==> config.mk <==
export PLATFORM = ihp-sg13g2
export DESIGN_NAME = julia_render_sched
export DESIGN_NICKNAME = d
export VERILOG_FILES = /design/src/rtl/julia_pkg.sv /design/src/rtl/julia_pixel_cnt.sv /design/src/rtl/julia_render_sched.sv
export SDC_FILE = /design/constraint.sdc
export NUM_CORES = 1
export LEC_CHECK = 0
export ABC_AREA = 1
export CAP_MARGIN = 5
export CORE_MARGIN = 22
export CORE_UTILIZATION = 35
export DETAILED_ROUTE_END_ITERATION = 10
export DONT_BUFFER_PORTS = 1
export GPL_TIMING_DRIVEN = 0
export PLACE_DENSITY = 0.54
export SLEW_MARGIN = 40
export SYNTH_ARGS = -nofsm -noshare
export SYNTH_HDL_FRONTEND = slang
export SYNTH_SLANG_ARGS = --single-unit
==> constraint.sdc <==
create_clock -name clk -period 2.44 [get_ports clk]
set_clock_uncertainty 0.1 [all_clocks]
set_input_delay 0 -clock clk [delete_from_list [all_inputs] [get_ports clk]]
set_output_delay 0 -clock clk [all_outputs]
set_load 0.01 [all_outputs]
==> src/rtl/julia_pkg.sv <==
// julia_pkg: frame defaults, scheduler states and the iteration-to-shade mapping shared with the display path
package julia_pkg;
   localparam int H_RES_DEF = 1280;
   localparam int V_RES_DEF = 720;
   typedef enum logic [1:0] {IDLE, ISSUE, WAIT, WRITE} sched_state_t;
   function automatic logic [3:0] shade(input logic [8:0] iter);
      return (iter >= 9'd240) ? 4'hf : iter[7:4];
   endfunction
endpackage

==> src/rtl/julia_pixel_cnt.sv <==
// julia_pixel_cnt: raster x/y walker carrying a running linear address so no multiplier is needed
module julia_pixel_cnt
   import julia_pkg::*;
#(
   parameter int H_RES = H_RES_DEF,
   parameter int V_RES = V_RES_DEF
) (
   input  logic        clk,
   input  logic        rst,
   input  logic        clear,
   input  logic        step,
   output logic [10:0] x,
   output logic [9:0]  y,
   output logic [19:0] addr,
   output logic        last
);
   logic x_end;
   assign x_end = x == 11'(H_RES - 1);
   assign last = x_end && (y == 10'(V_RES - 1));
   always_ff @(posedge clk) begin
      if (rst || clear) begin
         x <= '0;
         y <= '0;
         addr <= '0;
      end else if (step) begin
         x <= x_end ? 11'd0 : x + 11'd1;
         y <= x_end ? y + 10'd1 : y;
         addr <= addr + 20'd1;
      end
   end
endmodule

==> src/rtl/julia_render_sched.sv <==
// julia_render_sched: walks the frame, starts the engine per pixel and writes one shade per pixel to BRAM
module julia_render_sched
   import julia_pkg::*;
#(
   parameter int H_RES = H_RES_DEF,
   parameter int V_RES = V_RES_DEF,
   parameter int TIMEOUT = 1023
) (
   input  logic        clk,
   input  logic        rst,
   input  logic        redraw_req,
   output logic        eng_start,
   output logic [10:0] eng_x,
   output logic [9:0]  eng_y,
   input  logic        eng_done,
   input  logic [8:0]  eng_iter,
   output logic        wr_en,
   output logic [19:0] wr_addr,
   output logic [3:0]  wr_data,
   output logic        busy,
   output logic        frame_done,
   output logic [7:0]  frame_count
);
   localparam int TW = $clog2(TIMEOUT + 1);
   sched_state_t state;
   logic pending, req, last, clear, step, timed_out;
   logic [TW-1:0] wait_cnt;
   // a request arriving in the same cycle it is consumed counts as already pending
   assign req = pending | redraw_req;
   assign timed_out = wait_cnt == TW'(TIMEOUT - 1);
   assign clear = req && (state == IDLE || state == WRITE);
   assign step = (state == WRITE) && !req && !last;
   assign busy = state != IDLE;
   julia_pixel_cnt #(.H_RES(H_RES), .V_RES(V_RES)) u_cnt (
      .clk(clk),
      .rst(rst),
      .clear(clear),
      .step(step),
      .x(eng_x),
      .y(eng_y),
      .addr(wr_addr),
      .last(last)
   );
   always_ff @(posedge clk) begin
      if (rst) begin
         state <= IDLE;
         pending <= 1'b1;
         eng_start <= 1'b0;
         wr_en <= 1'b0;
         frame_done <= 1'b0;
         wr_data <= '0;
         frame_count <= '0;
         wait_cnt <= '0;
      end else begin
         eng_start <= 1'b0;
         wr_en <= 1'b0;
         frame_done <= 1'b0;
         pending <= req;
         case (state)
            IDLE: if (req) begin
               pending <= 1'b0;
               eng_start <= 1'b1;
               state <= ISSUE;
            end
            ISSUE: begin
               wait_cnt <= '0;
               state <= WAIT;
            end
            WAIT: if (eng_done || timed_out) begin
               wr_data <= eng_done ? shade(eng_iter) : 4'hf;
               wr_en <= 1'b1;
               state <= WRITE;
            end else begin
               wait_cnt <= wait_cnt + 1'b1;
            end
            WRITE: if (req) begin
               pending <= 1'b0;
               eng_start <= 1'b1;
               state <= ISSUE;
            end else if (last) begin
               frame_done <= 1'b1;
               frame_count <= frame_count + 8'd1;
               state <= IDLE;
            end else begin
               eng_start <= 1'b1;
               state <= ISSUE;
            end
            default: state <= IDLE;
         endcase
      end
   end
endmodule

==> flow_summary.yaml, run 1 <==
clock_tree:
  cts_root_buf: "buf_4"
  htreeDepth: 4
  clk_path_buf_depth: 2
  clock_sinks: 69
  post_cts_resized: 0
  tritoncts: "built"
  path_clk_slew_ns: 0.03
  insertion_delay_ns: 0.33
  cts_setup_buffers: 0
  cts-buffers-inserted: 17
  cts_hold_buffers: 11
sta:
  slew_viol_final: 0
  rsz0062_at_grt: "false"
  drv_fanout: 1
  max_slew_margin_pct: 90.55
  worst_slew_pin_slew_ns: 0.2369
  max_freq_ghz: 0.5810
  min_period_ns: 1.721
  setup_viol: 0
  finalHoldViolCount: 0
  period_share_pct: 70.53
  tns_ns: 0
power:
  clockPowerShare_pct: 33.3
  seq_power_share_pct: 62.3
  p_per_area_nw_per_um2: 336.5
  comb_power_share_pct: 4.4
  switching_power_w: 0.0004149
  power_switching_share_pct: 16.58
  p_int_w: 0.002087
  p_leak_nw: 659.3
  peakVddDrop_uv: 3948
placement:
  place_congestion: 0.5226
  dp_cells: 483
  port_buffers: 0
  hpwl_mm: 9.055
yosys:
  synth-seq-cells: 69
  yosysTopAreaCell: "dfrbpq_1"
  synth_area_leaders: "dfrbpq_1, nor3_1, nor2_1, nand2_1, inv_1"
  synth_top_area_share_pct: 54.03
  post_synth.cell_area_avg_um2: 15.37
  synth_cell_types: 30
  syn-cell-area_um2: 6256
  synth.most_common_cell: "dfrbpq_1"
  synth-warning-count: 1
  synthTopCellsByCount: "dfrbpq_1, nor2_1, nor3_1"
  ys_seq_area_share_pct: 54.03
  synth_top_flop_cell: "dfrbpq_1"
  syn_inst: 407
hold_path:
  min_path_type: "input port to register"
floorplan:
  nWellTaps: 0
  ios: 70
  core_um2: 17650
  die_w_um: 177.7
  die_height_um: 177.7
  placementRows: 35
  start_util_pct: 35.44
  die-area_um2: 31580
drt:
  wl_per_cell_um: 22.40
  route.detailed.drc: 0
  vias: 2759
  ant_nets: 0
  firstDrtPassIters: 4
  finalWirelength_mm: 11.69
  routed_via_density: 5.285
  drtIter0Drc: 102
cells_and_area:
  areaGrowthSynthToFinish_pct: 18.91
  fin_cells: 522
  n_antenna_cell: 0
  fin_nets: 526
  drive_above_1_share_pct: 11.88
worst_setup_path:
  start_kind: "register"
  worstPathCellList: "inv_2, nand2_1, nor2_1, nor2b_2, nand2_2, nand2_2, nor2_2, inv_4, buf_1, nor2_2, nand2b_2, nor3_2, nor2_1, nor3_1"
  crit_arrival_ns: 1.82
  path_max_fanout: 8
  crit_path_end_kind: "register"
  required_ns: 2.54
  max_stage_delay_ns: 0.24
  worstSetupPathType: "register to register"
  critPathSlowestCell: "dfrbpq_1"
global_route:
  grt_pass1_wl_mm: 18.35
  gr-total-overflow: 0
  antenna_found_initial: 0
  grt_start_max_net_pins: 17
  track_usage_pct: 5.305
  grt_pass1_vias: 2799
run_status:
  violations: "max-fanout violations"
  outcome: "complete, but fails checks"
job:
  maxCapViolations: 0
==> cell type report <==
type | count | area (µm²)
tie cells | 69 | 500.8
clock inverters | 11 | 59.88
inverters | 53 | 304.8
multi-input cells | 278 | 2520
clock buffers | 17 | 391.9
flip-flops and latches | 69 | 3380
repair buffers | 19 | 237.7
fillers | 1110 | 10220
plain buffers | 6 | 43.55
==> logic make-up after synthesis <==
family / share of synthesized area, %
flip-flops: 54.03
AND/OR/NAND/NOR: 32.48
other: 0.1160
buffers and inverters: 5.569
XOR/XNOR: 0.9281
AO/OA/AOI/OAI: 6.870
==> worst max-delay path: cells and delay by family, from the launching register on <==
| kind | cells | cell delay [ns] |
|---|---|---|
| buffers and inverters | 3 | 0.31 |
| AND/OR/NAND/NOR | 11 | 0.93 |
| flip-flops | 1 | 0.24 |
==> layer usage <==
layer | vias to the layer above | routed length [µm] | track usage (%)
Metal5 | - | 0 | 0
Metal4 | 0 | 96 | 0
Metal3 | 24 | 5429 | 8.988
Metal2 | 1195 | 6165 | 12.64
Metal1 | 1540 | - | -
==> through the flow <==
stage	setup WS, ns	util, %	power, W	area, µm²	hold slack, ns
2_1_floorplan	1.100	-	0.001641	6750	0.04474
3_3_place_gp	0.8374	38.23	0.001668	6750	0.05440
3_5_place_dp	0.6864	38.56	0.001675	6808	0.05615
4_1_cts	0.6740	42.14	0.002527	7439	0.07443
5_1_grt	0.5247	42.14	0.002594	7439	0.07825
6_report	0.7190	42.14	0.002503	7439	0.09474
==> flip-flops by register name, summed over array words and instances (netlist names) <==
signal       cells
state            2
wr_data          4
u_cnt.addr      20
u_cnt.x         11
eng_start        1
frame_done       1
u_cnt.y         10
wr_en            1
frame_count      8
wait_cnt        10
pending          1
==> cell usage in the layout, fill, tap and decap left out, types with 6 or more instances in the layout <==
cell type / count
dfrbpq_1: 69
tiehi: 69
nor2_1: 61
inv_1: 57
nor3_1: 50
nand2_1: 44
a21oi_1: 23
buf_8: 16
nor2_2: 15
buf_1: 14
o21ai_1: 14
nand2_2: 11
nor2b_1: 11
dlygate4sd3_1: 11
nand3_1: 9
inv_2: 6
and2_1: 6
a22oi_1: 6
==> power groups by stage <==
stage	clock network, W	registers, W	logic [W]
3_5_place_dp	0	0.00158	0.0000986
2_1_floorplan	0	0.00157	0.0000684
6_report	0.000833	0.00156	0.000110
4_1_cts	0.000858	0.00156	0.000109
5_1_grt	0.000908	0.00156	0.000126
3_3_place_gp	0	0.00158	0.0000920
==> final timing paths <==
path,depth (start not counted),end,slack (ns),startpoint
setup / recovery,14,u_cnt.addr[11],0.72,u_cnt.y[5]
hold reg to reg,1,wait_cnt[9],0.20,wait_cnt[9]
hold / removal,3,wr_data[0],0.09,eng_iter[8]
setup reg to reg,14,u_cnt.addr[11],0.72,u_cnt.y[5]
Power figures use the tool's default switching activity.
==> run 2: changes to the inputs <==
Clock period 2.44 ns to 1.6 ns, I/O delays scaled along.
==> run 2 against run 1 <==
Compared with the run above:
- the flow still finishes with violations (max-fanout violations)
- core utilization is 2.4 points higher
- register-to-register slack worse by 0.64 ns
- clock-buffer cell count stayed put
- sequential power increased by 53%
- die area is the same
- critical path type unchanged
- critical endpoint is now frame_count[5]
- highest routed layer is now Metal5
==> flow_summary.yaml, run 2 (synthesis gave the netlist of run 1 again) <==
sta:
  worst_slew_pin_slew_ns: 0.2116
  drv_fanout: 1
  max_slew_margin_pct: 91.56
  tns_ns: 0
  max_freq_ghz: 0.6581
  setup_viol: 0
  finalHoldViolCount: 0
  min_period_ns: 1.520
  period_share_pct: 94.97
  slew_viol_final: 0
  rsz0062_at_grt: "true"
worst_setup_path:
  crit_arrival_ns: 1.64
  worstPathCellList: "nand2_2, inv_2, nand3_1, nor2_2, nand3_1, nor2_2, inv_2, nor3_2, and3_2, nand2_2, nand2_2, nor2_2"
  crit_path_start: "u_cnt.x[6]"
  worstSetupPathType: "register to register"
  start_kind: "register"
  worst_r2r_path_depth: 12
  crit_path_end_kind: "register"
  required_ns: 1.72
  path_max_fanout: 4
  max_stage_delay_ns: 0.22
  critPathSlowestCell: "dfrbpq_2"
  r2r-start: "u_cnt.x[6]"
drt:
  finalWirelength_mm: 12.29
  drtIter0Drc: 141
  vias: 2890
  route.detailed.drc: 0
  wl_per_cell_um: 22.10
  routed_via_density: 5.198
  ant_nets: 0
  firstDrtPassIters: 4
clock_tree:
  tritoncts: "built"
  cts_root_buf: "buf_4"
  cts-buffers-inserted: 17
  clk_path_buf_depth: 2
  clock_sinks: 69
  insertion_delay_ns: 0.33
  path_clk_slew_ns: 0.03
  htreeDepth: 4
cells_and_area:
  fillers: 1096
  fin_nets: 560
  drive_above_1_share_pct: 19.06
  final_area_um2: 7860
  largest_reg_flops: 20
  mostFrequentLayoutCell: "tiehi"
  areaGrowthSynthToFinish_pct: 25.64
  reg_top3: "u_cnt.addr x20, u_cnt.x x11"
  top_register: "u_cnt.addr"
  finish.utilization_pct: 44.52
  fin_cells: 556
  n_antenna_cell: 0
  layout_common_cells: "tiehi, nor2_1, inv_1, nor3_1, dfrbpq_1"
hold_path:
  hp-start: "eng_iter[8]"
  holdPathStages: 3
  min_path_type: "input port to register"
floorplan:
  ios: 70
  start_util_pct: 35.44
  placementRows: 35
  die_w_um: 177.7
  die_height_um: 177.7
  nWellTaps: 0
  die-area_um2: 31580
  core_um2: 17650
power:
  peakVddDrop_uv: 4961
  p_leak_nw: 639.0
  p_total_w: 0.003843
  p_per_area_nw_per_um2: 488.9
global_route:
  grt_start_max_net_pins: 17
  track_usage_pct: 5.397
  grt_pass1_wl_mm: 18.68
  antenna_found_initial: 0
  grt_pass1_vias: 2837
  gr-total-overflow: 0
placement:
  dpl-instance-area_um2: 6808
  port_buffers: 0
  place_congestion: 0.5226
  hpwl_mm: 9.055
  dp_cells: 483
job:
  maxCapViolations: 0
run_status:
  outcome: "complete, but fails checks"
  violations: "max-fanout violations"
[run 2: cell types whose count changed in the layout (fill, tap and decap cells not counted), sizes merged]
cell	change
buf	+30
dlygate4sd3	+4
[run 2: path summary, 6_finish.rpt]
path                            slack (ns)             end
worst max register to register        0.08  frame_count[5]
worst min-delay path                   0.1      wr_data[0]
worst min register to register        0.20     wait_cnt[9]
worst max-delay path                  0.08  frame_count[5]
[run 2: worst max-delay path: cells and delay by family, from the launching register on]
kind                   cells  cell delay [ns]
buffers and inverters      2             0.09
flip-flops                 1             0.22
AND/OR/NAND/NOR           10             1.00
[run 2: power breakdown]
group	switching (W)	total (W)	internal (W)
logic	0.000126	0.000191	0.0000655
clock network	0.000496	0.00127	0.000773
registers	0.0000152	0.00238	0.00237
total	0.000636	0.00384	0.00321
[run 2: cell type report]
class,count,area (µm²),area share (%)
sequential,69,3427,43.61
multi-input combinational,278,2560,32.57
inverter,53,313.9,3.994
tie,69,500.8,6.371
clock inverter,11,59.88,0.7618
timing repair buffer,53,562.5,7.156
clock buffer,17,391.9,4.986
buffer,6,43.55,0.5540
[run 2: metrics by stage]
| stage | setup WS (ns) | hold WS (ns) |
|---|---|---|
| global placement | -0.002636 | 0.05440 |
| finish | 0.08046 | 0.09673 |
| CTS | 0.001088 | 0.07443 |
| floorplan | 0.2604 | 0.04474 |
| detailed placement | -0.1536 | 0.05615 |
| global route | -0.06121 | 0.07825 |
[run 2: metal layers]
metal   vias up  global-route usage [%]  wire [µm]
Metal2     1251                   12.90       6537
Metal4        2                       0        171
Metal5        -                       0          9
Metal3       35                   9.110       5566
Metal1     1602                       -          -
[run 2: repair_timing]
item                                   CTS  global route
gates cloned                             0             0
hold buffers                            16             0
resized for setup                        8            38
setup buffers                            5            25
endpoints found under the hold margin   32             0
pin swaps                                5            16
setup endpoints to repair               37            27
